[config.mk]
export PLATFORM = asap7
export DESIGN_NAME = mem_stage_lsu
export DESIGN_NICKNAME = d
export VERILOG_FILES = /design/src/rtl/lsu_pkg.sv /design/src/rtl/lsu_align.sv /design/src/rtl/mem_stage_lsu.sv
export SDC_FILE = /design/constraint.sdc
export NUM_CORES = 1
export LEC_CHECK = 0
export ABC_AREA = 0
export BUFFER_PORTS_ARGS = -buffer_cell BUFx2_ASAP7_75t_R
export CORE_MARGIN = 1.2
export CORE_UTILIZATION = 50
export CORNER = TC
export DETAILED_ROUTE_END_ITERATION = 7
export MAX_ROUTING_LAYER = M5
export PLACE_DENSITY = 0.87
export SLEW_MARGIN = 20
export SYNTH_ARGS = -nofsm -noshare
export SYNTH_HDL_FRONTEND = slang
export SYNTH_SLANG_ARGS = --single-unit
[constraint.sdc]
# times in ps, capacitances in fF
create_clock -name clk -period 341 [get_ports clk]
set_clock_uncertainty 5 [all_clocks]
set_input_delay 17.05 -clock clk [delete_from_list [all_inputs] [get_ports clk]]
set_output_delay 17.05 -clock clk [all_outputs]
set_load 2 [all_outputs]
[src/rtl/lsu_pkg.sv]
// Shared types and decode helpers for the MEM-stage load/store unit.
package lsu_pkg;

  typedef enum logic [1:0] {
    ST_IDLE = 2'd0,
    ST_BUSY = 2'd1,
    ST_RESP = 2'd2
  } state_t;

  localparam logic [2:0] F3_B  = 3'b000;
  localparam logic [2:0] F3_H  = 3'b001;
  localparam logic [2:0] F3_W  = 3'b010;
  localparam logic [2:0] F3_BU = 3'b100;
  localparam logic [2:0] F3_HU = 3'b101;

  typedef enum logic [1:0] {
    FLT_NONE     = 2'b00,
    FLT_MISALIGN = 2'b01,
    FLT_ILLEGAL  = 2'b10,
    FLT_TIMEOUT  = 2'b11
  } fault_code_t;

  // Loads accept B/H/W/BU/HU; stores only have signless B/H/W.
  function automatic logic is_illegal(logic rd, logic wr, logic [2:0] f3);
    logic ill;
    ill = 1'b0;
    if (rd && wr) begin
      ill = 1'b1;
    end else if (rd) begin
      ill = (f3 == 3'b011) || (f3 == 3'b110) || (f3 == 3'b111);
    end else if (wr) begin
      ill = !((f3 == F3_B) || (f3 == F3_H) || (f3 == F3_W));
    end
    return ill;
  endfunction

  function automatic logic is_misaligned(logic [2:0] f3, logic [1:0] lo);
    logic mis;
    mis = 1'b0;
    if ((f3 == F3_H) || (f3 == F3_HU)) begin
      mis = lo[0];
    end else if (f3 == F3_W) begin
      mis = (lo != 2'b00);
    end
    return mis;
  endfunction

endpackage

[src/rtl/lsu_align.sv]
// Byte-lane steering for stores and lane extraction/extension for loads.
module lsu_align
  import lsu_pkg::*;
#(
  parameter int DATA_W = 32
) (
  input  logic [2:0]          funct3_i,
  input  logic [1:0]          addr_lo_i,
  input  logic [DATA_W-1:0]   store_data_i,
  input  logic [DATA_W-1:0]   rdata_i,
  output logic [DATA_W/8-1:0] be_o,
  output logic [DATA_W-1:0]   wdata_o,
  output logic [DATA_W-1:0]   load_data_o
);

  logic [7:0]  byte_v;
  logic [15:0] half_v;

  always_comb begin
    be_o    = '1;
    wdata_o = store_data_i;
    case (funct3_i[1:0])
      2'b00: begin
        be_o    = (DATA_W/8)'(4'b0001) << addr_lo_i;
        wdata_o = {4{store_data_i[7:0]}};
      end
      2'b01: begin
        be_o    = (DATA_W/8)'(4'b0011) << addr_lo_i;
        wdata_o = {2{store_data_i[15:0]}};
      end
      default: begin
        be_o    = '1;
        wdata_o = store_data_i;
      end
    endcase
  end

  always_comb begin
    byte_v      = 8'(rdata_i >> {addr_lo_i, 3'b000});
    half_v      = 16'(rdata_i >> {addr_lo_i[1], 4'b0000});
    load_data_o = rdata_i;
    case (funct3_i)
      F3_B:    load_data_o = {{(DATA_W-8){byte_v[7]}}, byte_v};
      F3_BU:   load_data_o = {{(DATA_W-8){1'b0}}, byte_v};
      F3_H:    load_data_o = {{(DATA_W-16){half_v[15]}}, half_v};
      F3_HU:   load_data_o = {{(DATA_W-16){1'b0}}, half_v};
      default: load_data_o = rdata_i;
    endcase
  end

endmodule

[src/rtl/mem_stage_lsu.sv]
// MEM-stage load/store unit: issues one req/ready data-memory access per
// EX/MEM instruction, stalls the pipe while it is outstanding, reports faults.
module mem_stage_lsu
  import lsu_pkg::*;
#(
  parameter int DATA_W  = 32,
  parameter int TIMEOUT = 255
) (
  input  logic                clk,
  input  logic                rst,
  input  logic                mem_read_i,
  input  logic                mem_write_i,
  input  logic [2:0]          funct3_i,
  input  logic [DATA_W-1:0]   addr_i,
  input  logic [DATA_W-1:0]   store_data_i,
  output logic                dmem_req_o,
  output logic                dmem_we_o,
  output logic [DATA_W-1:0]   dmem_addr_o,
  output logic [DATA_W-1:0]   dmem_wdata_o,
  output logic [DATA_W/8-1:0] dmem_be_o,
  input  logic                dmem_ready_i,
  input  logic [DATA_W-1:0]   dmem_rdata_i,
  output logic [DATA_W-1:0]   load_data_o,
  output logic                done_o,
  output logic                stall_o,
  output logic                fault_o,
  output logic [1:0]          fault_code_o
);

  localparam int CNT_W = (TIMEOUT < 2) ? 1 : $clog2(TIMEOUT + 1);
  localparam logic [CNT_W-1:0] TO_V = CNT_W'(TIMEOUT);

  state_t              state_q, state_d;
  logic [CNT_W-1:0]    cnt_q, cnt_d;
  logic [DATA_W-1:0]   addr_q, addr_d;
  logic [2:0]          funct3_q, funct3_d;
  logic                we_q, we_d;
  logic [DATA_W/8-1:0] be_q, be_d;
  logic [DATA_W-1:0]   wdata_q, wdata_d;
  logic [DATA_W-1:0]   load_data_q, load_data_d;
  fault_code_t         fault_q, fault_d;

  logic                access;
  logic                illegal;
  logic                misalign;
  logic                busy;
  logic [2:0]          al_funct3;
  logic [1:0]          al_addr_lo;
  logic [DATA_W/8-1:0] al_be;
  logic [DATA_W-1:0]   al_wdata;
  logic [DATA_W-1:0]   al_load;

  assign access   = mem_read_i | mem_write_i;
  assign illegal  = is_illegal(mem_read_i, mem_write_i, funct3_i);
  assign misalign = is_misaligned(funct3_i, addr_i[1:0]);
  assign busy     = (state_q == ST_BUSY);

  // Store steering is only needed in IDLE and load extraction only in BUSY,
  // so one aligner serves both by switching its size/offset source.
  assign al_funct3  = busy ? funct3_q : funct3_i;
  assign al_addr_lo = busy ? addr_q[1:0] : addr_i[1:0];

  lsu_align #(.DATA_W(DATA_W)) u_align (
    .funct3_i     (al_funct3),
    .addr_lo_i    (al_addr_lo),
    .store_data_i (store_data_i),
    .rdata_i      (dmem_rdata_i),
    .be_o         (al_be),
    .wdata_o      (al_wdata),
    .load_data_o  (al_load)
  );

  always_comb begin
    state_d     = state_q;
    cnt_d       = cnt_q;
    addr_d      = addr_q;
    funct3_d    = funct3_q;
    we_d        = we_q;
    be_d        = be_q;
    wdata_d     = wdata_q;
    load_data_d = load_data_q;
    fault_d     = fault_q;
    stall_o     = 1'b0;
    case (state_q)
      ST_IDLE: begin
        cnt_d = '0;
        if (access) begin
          stall_o = 1'b1;
          if (illegal) begin
            fault_d     = FLT_ILLEGAL;
            load_data_d = '0;
            state_d     = ST_RESP;
          end else if (misalign) begin
            fault_d     = FLT_MISALIGN;
            load_data_d = '0;
            state_d     = ST_RESP;
          end else begin
            addr_d   = addr_i;
            funct3_d = funct3_i;
            we_d     = mem_write_i;
            be_d     = al_be;
            wdata_d  = al_wdata;
            fault_d  = FLT_NONE;
            state_d  = ST_BUSY;
          end
        end
      end
      ST_BUSY: begin
        stall_o = 1'b1;
        cnt_d   = cnt_q + CNT_W'(1);
        // Ready is checked first so a completion on the last allowed cycle wins.
        if (dmem_ready_i) begin
          load_data_d = we_q ? '0 : al_load;
          state_d     = ST_RESP;
        end else if ((TIMEOUT != 0) && (cnt_d == TO_V)) begin
          fault_d     = FLT_TIMEOUT;
          load_data_d = '0;
          state_d     = ST_RESP;
        end
      end
      ST_RESP: begin
        cnt_d   = '0;
        state_d = ST_IDLE;
      end
      default: begin
        state_d = ST_IDLE;
      end
    endcase
  end

  always_ff @(posedge clk) begin
    if (!rst) begin
      state_q     <= ST_IDLE;
      cnt_q       <= '0;
      addr_q      <= '0;
      funct3_q    <= '0;
      we_q        <= 1'b0;
      be_q        <= '0;
      wdata_q     <= '0;
      load_data_q <= '0;
      fault_q     <= FLT_NONE;
    end else begin
      state_q     <= state_d;
      cnt_q       <= cnt_d;
      addr_q      <= addr_d;
      funct3_q    <= funct3_d;
      we_q        <= we_d;
      be_q        <= be_d;
      wdata_q     <= wdata_d;
      load_data_q <= load_data_d;
      fault_q     <= fault_d;
    end
  end

  // Request fields are only presented while the access is outstanding.
  assign dmem_req_o   = busy;
  assign dmem_we_o    = busy & we_q;
  assign dmem_addr_o  = busy ? {addr_q[DATA_W-1:2], 2'b00} : '0;
  assign dmem_wdata_o = busy ? wdata_q : '0;
  assign dmem_be_o    = busy ? be_q : '0;

  assign load_data_o  = load_data_q;
  assign done_o       = (state_q == ST_RESP);
  assign fault_o      = (state_q == ST_RESP) && (fault_q != FLT_NONE);
  assign fault_code_o = (state_q == ST_RESP) ? fault_q : FLT_NONE;

endmodule
== Yosys cells after proc, flatten, opt, wreduce, memory -nomap -nowiden ==
Cells that the tools add are included.
Widths: inputs -> output; s select.
Word-level totals
  register bits: 116
  bits of input ports: 104
  output and inout bits: 107
Cells by class
  add/sub/neg operators: 1
  equal/unequal tests: 18
  shifts and indexed selects: 4
  multiplexer cells: 36
  bitwise operators: 4
  reductions and logical operators: 21
Operators with widths (count)
  $mux 32: 8
  $pmux 32 s2: 2
  $pmux 32 s4: 1
  $shr 32x5->16: 1
  $shr 32x5->8: 1
  $mux 2: 11
  $pmux 8 s2: 1
  $eq 3x3->1 const B: 5
  $reduce_and 4->1: 3
  $add 8x1->8 const B: 1
  $eq 8x8->1 const B: 1
  $pmux 2 s2: 2
  $pmux 4 s2: 1
  $reduce_bool 2->1: 4
  $mux 1: 7
  $eq 3x1->1 const B: 2
  $eq 3x2->1 const B: 2
  $logic_not 3->1: 2
  $logic_or 1x1->1: 5
  $eq 2x1->1 const B: 2
  $logic_not 2->1: 2
  $mux 4: 1
  $ne 2x2->1 const B: 2
  $shl 1x2->4 const A: 1
  14 further kinds: 16

== Longest topological paths before layout ==
Gate-level depths: netlist of the first run.
  depth in word-level cells: 10
  depth in mapped cells: 10
  depth with buffers taken out: 8

== Cells and area by module ==
Synthesis of the first run repeated with hierarchy kept, for this count alone.
Unflattened totals
  cells, all modules: 694
  area, all modules: 89.273 um^2
By module, submodules not included
  mem_stage_lsu: instances 1, cells each 518, area each 71.850 um^2
  lsu_align: instances 1, cells each 176, area each 17.423 um^2

== Worst setup path before layout of the first run ==
No wires, ideal clock.
  path type: register -> register
  start: register state_q[0]
  end: register load_data_q[22] (netlist: load_data_o[22])
  setup time: 20.4 ps
  data arrival time: 303.1 ps
  setup slack: 12.5 ps
  stages on the path, launching flop included: 10
  path buffers: 2
  cell sequence: DFFHQNx1 -> INVx1 -> BUFx2 -> AND3x1 -> OA211x2 -> OA21x2 -> OA21x2 -> BUFx6f -> AO21x1 -> AO32x1
Between the ends
  cells in the longest elaborated chain, start to end: 7
  elaborated cells between the ends (all ways): 19
  those cells by class: eq/ne: 7; shift: 2; mux: 6; reduce/logical: 4
RTL lines
  start: declaration: line mem_stage_lsu.sv:33  | state_t state_q, state_d;
  start signal: assignment: line mem_stage_lsu.sv:143  | state_q <= state_d;
  $eq 2x1->1: line mem_stage_lsu.sv:56, mem_stage_lsu.sv:84
  $mux 2 or $mux 3 (tied branches): line mem_stage_lsu.sv:61, mem_stage_lsu.sv:60
  $shr 32x5->16 (tied with other cells): line lsu_align.sv:40  | half_v = 16'(rdata_i >> {addr_lo_i[1], 4'b0000});
  $pmux 32 s4: line lsu_align.sv:42  | case (funct3_i)
  $mux 32: line mem_stage_lsu.sv:113  | load_data_d = we_q ? '0 : al_load;
  $mux 32: line mem_stage_lsu.sv:112  | if (dmem_ready_i) begin
  $pmux 32 s2: line mem_stage_lsu.sv:84  | case (state_q)
  end signal: assignment: line mem_stage_lsu.sv:150  | load_data_q <= load_data_d;
  end: declaration: line mem_stage_lsu.sv:40  | logic [DATA_W-1:0] load_data_q, load_data_d;
Several ways; a longest one is shown, not always the timed one.
A chain may end at the register's enable or synchronous reset.

== Worst setup path in the final report of the first run ==
  start: register state_q[0]
  end: register load_data_q[8] (netlist: load_data_o[8])
The elaborated chain is that of the path after synthesis.

==> results.md, run 1 <==
- GR Overflow Total: 0
- Switching fraction of total power: 0.2871
- Critical Path RT: 414 ps
- Final core utilization: 0.7398
- Number of global-route vias before repair: 7997
- Fmax: 2933 MHz
- Global Route M4 Usage: 0.03591
- Max-slew violation count: 0
- Placed inst area: 101.9 um2
- Sequential Power Share: 0.345
- Syn avg cell area: 0.1250 um2
- Register area share after synthesis: 0.3934
- Die Wd: about 16 um
- Design Area, Final: between 100 and 150 um2
- Post-synthesis cell area: ~86 um2
- Synthesis Warnings: 1
- Global-route layer with the greatest usage: M2
- Clk pwr share: 0.393
- Total CTS buffers: 17
- # fillers: 709
- ANT nets after route: 0
- Initial Util: 0.5077
- Clock Pin Slew Worst Setup and Hold Paths: 15 ps
- Setup-failing EPs final: 0
- Longest Clk Path Bufs: 2
- # port buffers: 208
- Synth Flop Type: DFFHQNx1
- Tmin final: 340.9 ps
- Die height: 15.51 um
- Total of max-cap violations: 0
- Largest net degree at the start of global routing: 66
- Antenna cells: 0
- NetSw: 0.3990 mW
- Seq cells post-synth: 116
- Crit path max fanout: 14
- M3 usage: 0.2658
- Share of layout cells above drive strength 1: 0.5714
- Synth top area cells: DFFHQNx1 39%, OA211x2 11%, NAND2x1 6.5%
- RSZ-0062 raised after global routing: yes
- DR vias/cell: 7.439
- Run status: finished clean
- Top cell type's share of synthesized area: 0.3934
- Slew headroom: 0.6483
- Drt total wl: about 2.8 mm
- Int Pwr: 0.9907 mW
- I/O pin total: 211
- First-pass GRT wire length: 4.092 mm
- CP Class: flip-flop to flip-flop
- TritonCTS clock tree: done
- Skew-Pair Late Insertion Delay: around 87 ps
- Via count: 9046
- Worst-margin pin slew: ~110 ps
- GR Util M2: 0.2772
- Leak Pwr: 119.0 nW
- Ys async rst share: 0
- Number of DRC markers in iteration 0: roughly 400
- DRC: 0
- Syn Inst Count: 688
- Worst hold margin: approximately 2.8 ps
- CP arrival: 414 ps
- Netlist cell types: 29
- Commonest non-fill, non-tap cell in the layout: BUFx2
- Final Hold Viols: 0
- Combinational Power Share: 0.262
- Total power per unit cell area: 11090 nW/um2
- # rows: between 40 and 50
- H-tree depth: 4
- Placer Congestion: 0.6549
- DPL Wire Length: around 1.6 mm
- Critical Path Sink Type: flip-flop
- Clock sink count: about 120
- Die area: 240.7 um2
- Core region area: 169.4 um2
- Worst Hold Class: primary input to flip-flop
- CP Launch Type: flip-flop
- Yosys top cell by area: DFFHQNx1
- Clock Tree Root: BUFx4
- Overall routing resource usage: 0.1716
- Peak supply drop: 5102 uV
- Crit share post-route: 0.9997
- Drt first pass iters: 4
- Most frequent cells in the layout: 431 x BUFx2, 116 x DFFHQNx1, 80 x OA211x2
- Area Growth Syn to Fin: 45.72%
- Routed len/inst: 2.313 um
- Layout Nets: 1211
==> through the flow <==
step	power [mW]	setup slack [ps]	std cells	setup TNS, ps
after floorplan	0.7244	12.47	689	0
after global placement	0.7787	20.39	958	0
after detailed placement	0.7809	14.17	958	0
after CTS	1.367	3.535	1190	0
after global routing	1.416	-1.307	1216	-1.825
final	1.390	0.09595	1216	0
==> per-layer routing <==
layer | wire, um | vias to the layer above
M7 | 0 | -
M6 | 0 | 0
M5 | 207 | 0
M4 | 380 | 208
M3 | 1364 | 985
M2 | 860 | 4575
M1 | - | 3278
==> synth_stat cells (2+ instances only) <==
cell      number
AND2x2        41
AND3x1        42
AND4x1         6
AO21x1        33
AO221x1       18
AO222x2        2
AO32x1        41
BUFx2         53
BUFx3          2
BUFx6f         2
DFFHQNx1     116
INVx1         65
NAND2x1       64
NOR2x1        55
OA211x2       80
OA21x2         8
OAI21x1        6
OR2x2         12
OR3x1         29
OR4x1          4
==> worst max-delay path: stages, from the launching register on <==
cell,delay (ps)
DFFHQNx1,56
BUFx3,36
OR3x1,46
OA211x2,45
AO22x2,33
AND2x2,34
AO221x1,37
AO32x1,35
==> registers in the layout, summed over array words and instances (netlist names) <==
name and flops:
be_q 4, addr_q 32, wdata_q 32, state_q 2
funct3_q 3, fault_q 2, cnt_q 8, load_data_o 32
we_q 1
==> power groups by stage <==
stage / Combinational, mW / Sequential [mW] / Clock (mW)
after floorplan: 0.235 / 0.489 / 0
after global placement: 0.287 / 0.491 / 0
after detailed placement: 0.289 / 0.491 / 0
after CTS: 0.341 / 0.479 / 0.546
after global routing: 0.375 / 0.481 / 0.560
final: 0.364 / 0.480 / 0.546
==> layout make-up <==
class | instances | area, um2 | share of cell area
multi-input combinational | 447 | 44.72 | 0.3569
timing repair buffer | 456 | 34.41 | 0.2746
sequential | 116 | 33.83 | 0.2700
clock buffer | 24 | 5.409 | 0.04317
inverter | 67 | 3.003 | 0.02397
tap | 96 | 2.799 | 0.02234
clock inverter | 8 | 1.035 | 0.008263
tie | 2 | 0.08748 | 0.0006982
==> cell families after synthesis <==
| kind of cell | Yosys count | synth area share |
|---|---|---|
| simple gates | 255 | 0.2623 |
| compound gates | 190 | 0.2537 |
| buf+inv | 125 | 0.08818 |
| flops | 116 | 0.3934 |
| xor+xnor | 1 | 0.001865 |
| other cells | 1 | 0.0005087 |
==> worst paths after layout <==
check	start	endpoint	slack (ps)	cells past startpoint
hold / removal	dmem_rdata_i[11]	load_data_o[3]$_SDFFE_PN0P_	3	5
hold reg to reg	be_q[0]$_SDFFE_PN0P_	be_q[0]$_SDFFE_PN0P_	57	1
setup reg to reg	state_q[0]$_SDFFE_PN0P_	load_data_o[8]$_SDFFE_PN0P_	0.1	7
setup / recovery	state_q[0]$_SDFFE_PN0P_	load_data_o[8]$_SDFFE_PN0P_	0.1	7
==> timing repair <==
action | CTS | global route
endpoints found under the setup margin | 47 | 66
resized for setup | 8 | 9
endpoints found under the hold margin | 107 | 31
cloned | 0 | 3
pin swaps | 0 | 1
setup buffers | 0 | 0
hold buffers | 200 | 23
(Power assumes the default switching activity.)
==> run 2: changes to the inputs <==
- CORE_UTILIZATION: 50 -> 48
- clock period: 341 -> 300 ps (I/O delays scaled with it)
==> results.md, run 2 (synthesized netlist as in run 1, its figures left out) <==
- Total of max-cap violations: 0
- Drt total wl: about 3.8 mm
- Most frequent cells in the layout: 395 x BUFx2, 116 x DFFHQNx1, 80 x OA211x2
- Worst hold margin: 2.335 ps
- Fmax: 3038 MHz
- Critical Path RT: 370 ps
- Total power per unit cell area: 12160 nW/um2
- Leak Pwr: 151.1 nW
- Initial Util: 0.4872
- Number of DRC markers in iteration 0: 320
- Tmin final: 329.1 ps
- Crit path buffers/inverters: 2
- # fillers: 545
- DRC: 0
- Area Growth Syn to Fin: 65.22%
- RSZ-0062 raised after global routing: yes
- Largest net degree at the start of global routing: 51
- Final core utilization: 0.8050
- Overall Power: 1.728 mW
- Cell family with most CP delay: compound AO/OA/AOI/OAI gates
- Worst-margin pin slew: about 120 ps
- Skew-Pair Late Insertion Delay: around 84 ps
- Clock Tree Root: BUFx4
- Clock Pin Slew Worst Setup and Hold Paths: approximately 14 ps
- DPL Wire Length: 1.722 mm
- TritonCTS clock tree: done
- Clock sink count: approximately 120
- # port buffers: 208
- Number of global-route vias before repair: about 8500
- CP peak stage delay: ~64 ps
- Run status: complete, but fails checks
- Slowest-stage cell, CP: DFFHQNx1
- Antenna cells: 0
- Commonest non-fill, non-tap cell in the layout: BUFx2
- Drt first pass iters: 4
- Core region area: 176.5 um2
- DR vias/cell: 7.794
- Failing checks: setup timing
- Final setup margin: -29.13 ps
- Crit path max fanout: 8
- Worst Hold Class: primary input to flip-flop
- Layout Nets: approximately 1300
- Setup_tns: -1707 ps
- First-pass GRT wire length: 4.476 mm
- Placer Congestion: 0.6459
- Routed len/inst: a little under 3 um
- Via count: 10110
- ANT nets after route: 0
- Total CTS buffers: 17
- Max-slew violation count: 0
- Setup-failing EPs final: 154
- # rows: 49
- Share of layout cells above drive strength 1: 0.6455
- Critical Path Sink Type: flip-flop
- H-tree depth: 4
- CP cell instances: INVx3 > BUFx4f > AND4x1 > OR4x1 > AO22x2 > AND2x4 > AO221x1 > AO32x1
- GR Overflow Total: 0
- Die area: 249.1 um2
- CP arrival: 400 ps
- CP Launch Type: flip-flop
- Die height: 15.78 um
- Slew headroom: 0.6342
- Die Wd: 15.78 um
- Crit share post-route: 1.097
- CP Class: flip-flop to flip-flop
- Peak supply drop: ~5500 uV
- Overall routing resource usage: 0.1854
- I/O pin total: 211
- Final Hold Viols: 0
- Longest Clk Path Bufs: 2
run 2: layer usage:
| metal | global-route usage | routed length [um] |
|---|---|---|
| M7 | - | 0 |
| M6 | - | 0 |
| M5 | 0.06964 | 303 |
| M4 | 0.03691 | 564 |
| M3 | 0.2973 | 1909 |
| M2 | 0.2905 | 1028 |
run 2: power by group:
group          total, mW  switching [mW]  internal [mW]
Sequential         0.557          0.0362          0.520
Combinational      0.540           0.255          0.285
Clock              0.631           0.213          0.418
Total               1.73           0.504           1.22
run 2: final timing paths:
path	startpoint	to	slack, ps	cells past startpoint
worst min-delay path	store_data_i[25]	wdata_q[25]$_SDFFE_PN0P_	2	4
worst max register to register	state_q[0]$_SDFFE_PN0P_	load_data_o[15]$_SDFFE_PN0P_	-29	8
worst min register to register	load_data_o[29]$_SDFFE_PN0P_	load_data_o[29]$_SDFFE_PN0P_	63	2
worst max-delay path	state_q[0]$_SDFFE_PN0P_	load_data_o[15]$_SDFFE_PN0P_	-29	8
run 2: worst min-delay path, delay by kind of cell:
kind / cells / cell delay (ps)
AOI/OAI and AO/OA: 2 / 57
buffers and inverters: 2 / 32
run 2: what timing repair did:
action | in CTS | in global routing
hold buffers | 209 | 22
setup buffers | 5 | 13
gates resized for setup | 27 | 187
endpoints found under the setup margin | 86 | 168
endpoints found under the hold margin | 114 | 23
cloned | 3 | 14
pin swaps | 7 | 41
run 2: metrics by stage:
step / std cells / worst slack [ps] / area [um2]
3_5_place_dp: 999 / -11.72 / 105.8
6_report: 1297 / -29.13 / 142.1
4_1_cts: 1248 / -10.54 / 129.1
2_1_floorplan: 689 / -12.25 / 86.36
3_3_place_gp: 999 / -5.564 / 105.8
5_1_grt: 1297 / -31.11 / 142.1
run 2: final cells by class:
type                       count  area [um2]  share of cell area
multi-input combinational    447       48.78              0.3434
timing repair buffer         534       47.17              0.3320
sequential                   116       33.83              0.2381
clock buffer                  30       6.065             0.04270
inverter                      67       3.047             0.02145
tap                           98       2.858             0.02012
clock inverter                 2      0.1458            0.001026
tie                            2     0.08748           0.0006158
timing repair inverter         1     0.07290           0.0005132
==> run 3: changes to the inputs <==
- BUFFER_PORTS_ARGS: -buffer_cell BUFx2_ASAP7_75t_R -> -buffer_cell BUFx4_ASAP7_75t_R
- SYNTH_HIERARCHICAL: not set -> 1
- SYNTH_MINIMUM_KEEP_SIZE: not set -> 0
==> results.md, run 3 <==
- Syn Inst Count: 694
- # port buffers: 208
- Crit path max fanout: 16
- GR Overflow Total: 0
- First-pass GRT wire length: 4.203 mm
- Most frequent cell after synthesis: DFFHQNx1
- CP Launch Type: flip-flop
- Fmax: about 3000 MHz
- Final setup margin: -36.80 ps
- TritonCTS clock tree: done
- Synthesis Warnings: 33
- DPL Wire Length: 1.626 mm
- DR vias/cell: 7.206
- Leak Pwr: 162.7 nW
- Final Hold Viols: 0
- Critical Path RT: approximately 370 ps
- Clock sink count: 116
- Die height: roughly 16 um
- Peak supply drop: 4114 uV
- Die Wd: 16.04 um
- Drt total wl: 3.116 mm
- DRC: 0
- Yosys top cell by area: DFFHQNx1
- Via count: between 8000 and 9000
- Worst Hold Class: primary input to flip-flop
- CP startpoint: state_q[0]$_SDFFE_PN0P_
- Critical Path Sink Type: flip-flop
- Clock Tree Root: BUFx4
- Worst-margin pin slew: between 100 and 150 ps
- Failing checks: setup timing
- Drt first pass iters: 5
- Finished Layout Cells: 1248
- Overall Power: about 1.7 mW
- Netlist cell types: 34
- Register area share after synthesis: 0.3789
- # rows: 49
- Commonest non-fill, non-tap cell in the layout: BUFx2
- Largest net degree at the start of global routing: 78
- Post-synthesis cell area: between 80 and 90 um2
- Total of max-cap violations: 0
- Slew headroom: 0.6686
- Worst hold margin: 3.733 ps
- Overall routing resource usage: 0.1651
- Synth cell count leaders: 116 x DFFHQNx1, 77 x NOR2x1, 75 x NAND2x1, 73 x OA211x2, 54 x AO21x1
- H-tree depth: 4
- Internal reg-to-reg setup slack: -37 ps
- Hold path start: store_data_i[9]
- Crit share post-route: 1.123
- Seq cells post-synth: between 100 and 150
- Hold endpoint: wdata_q[9]$_SDFFE_PN0P_
- CP arrival: ~400 ps
- I/O pin total: 211
- Top cell type's share of synthesized area: 0.3789
- Tmin final: 336.8 ps
- Placer Congestion: 0.6385
- Layout Nets: 1241
- RSZ-0062 raised after global routing: yes
- Skew-Pair Late Insertion Delay: 83 ps
- Initial Util: 0.4978
- Max-slew violation count: 0
- Reg2reg start: state_q[0]$_SDFFE_PN0P_
- DP Cell Count: 973
- Number of global-route vias before repair: 8010
- Reg2reg end: load_data_o[19]$_SDFFE_PN0P_
- Reg2reg path depth: 11
- Number of DRC markers in iteration 0: 205
- Share of layout cells above drive strength 1: 0.6704
- Total CTS buffers: 17
- Routed len/inst: 2.497 um
- Setup-failing EPs final: about 160
- ANT nets after route: 0
- Antenna cells: 0
- Syn avg cell area: 0.1286 um2
- Synth top area cells: DFFHQNx1 38%, OA211x2 9.5%, NOR2x1 7.5%
- Clock Pin Slew Worst Setup and Hold Paths: ~14 ps
- Total power per unit cell area: 11490 nW/um2
- Die area: 257.2 um2
- Core region area: roughly 180 um2
- Synth Flop Type: DFFHQNx1
- Area Growth Syn to Fin: 66.91%
- Ys async rst share: 0
- WHS Path Cells: 4
- Most frequent cells in the layout: 203 x BUFx2, 164 x BUFx4, 116 x DFFHQNx1
- Run status: complete, but fails checks
- CP Class: flip-flop to flip-flop
- Longest Clk Path Bufs: 2
[run 3: changes by cell type after synthesis, moves of 5 or more]
cell	delta
AND2x2	+8
AND3x1	-29
AND4x1	-5
AO21x1	+21
AO221x2	+12
AO222x2	+5
AO32x1	-8
BUFx6f	+15
INVx1	-14
NAND2x1	+11
NOR2x1	+22
OA211x2	-7
OR3x1	-24
[run 3: logic make-up (layout without fill, tap and decap cells)]
kind of cell	after synthesis	count (layout)	share of synthesized area
XOR/XNOR	3	3	0.005390
AO/OA/AOI/OAI	216	216	0.2819
flip-flops	116	116	0.3789
other	1	2	0.0004900
AND/OR/NAND/NOR	235	235	0.2345
buffers and inverters	123	578	0.09881
[run 3: worst max path at each step]
stage / end / slack [ps] / cells after the start
finish: load_data_o[19]$_SDFFE_PN0P_ / -37 / 11
global route: load_data_o[17]$_SDFFE_PN0P_ / -46 / 11
CTS: load_data_o[22]$_SDFFE_PN0P_ / -32 / 10
detailed placement: load_data_o[12]$_SDFFE_PN0P_ / -31 / 11
global placement: load_data_o[21]$_SDFFE_PN0P_ / -28 / 11
floorplan: load_data_o[16]$_SDFFE_PN0P_ / -68 / 11
[run 3: what timing repair did]
action | in CTS | in global routing
hold buffers | 171 | 29
resized for setup | 119 | 143
endpoints found under the hold margin | 97 | 29
pin swaps | 17 | 46
setup endpoints to repair | 126 | 169
cloned | 11 | 11
setup buffers | 9 | 16
[run 3: final cells by class]
class                           count  area (um2)
Fill cell                         647       30.31
Clock inverter                      4      0.2916
Multi-Input combinational cell    454       52.07
Tap cell                           98       2.858
Inverter                           51       2.333
Sequential cell                   116       33.83
Clock buffer                       28       5.424
Tie cell                            2     0.08748
Timing Repair Buffer              495       52.12
[run 3: routing by layer]
| metal | wire length, um | global-route usage | vias to the layer above |
|---|---|---|---|
| M4 | 360 | 0.03841 | 150 |
| M7 | 0 | - | - |
| M2 | 970 | 0.2634 | 4659 |
| M3 | 1637 | 0.2694 | 863 |
| M1 | - | - | 3321 |
| M5 | 148 | 0.04337 | 0 |
| M6 | 0 | - | 0 |
[run 3: stage by stage]
stage	util	area, um2	TNS, ps	setup WS, ps
after floorplan	-	90.67	-1866	-67.70
after global placement	0.6276	112.5	-990.0	-27.65
after detailed placement	0.6276	112.5	-1136	-30.52
after CTS	0.7662	137.4	-2313	-31.57
after global routing	0.8310	149.0	-4546	-45.86
final	0.8310	149.0	-3104	-36.80
[run 3: critical path: stages (launching register included)]
cell	delay (ps)
DFFHQNx1	54
INVx1	16
NAND2x1	24
BUFx3	29
BUFx6f	21
AO21x1	26
INVx1	15
AND2x2	24
AND3x1	19
BUFx6f	22
AO221x2	39
AO32x1	32
[run 3: power by group]
| part | switching [mW] | internal (mW) | leakage [nW] |
|---|---|---|---|
| Combinational | 0.236 | 0.326 | 129 |
| Clock | 0.203 | 0.373 | 8.30 |
| Sequential | 0.0465 | 0.527 | 25.9 |
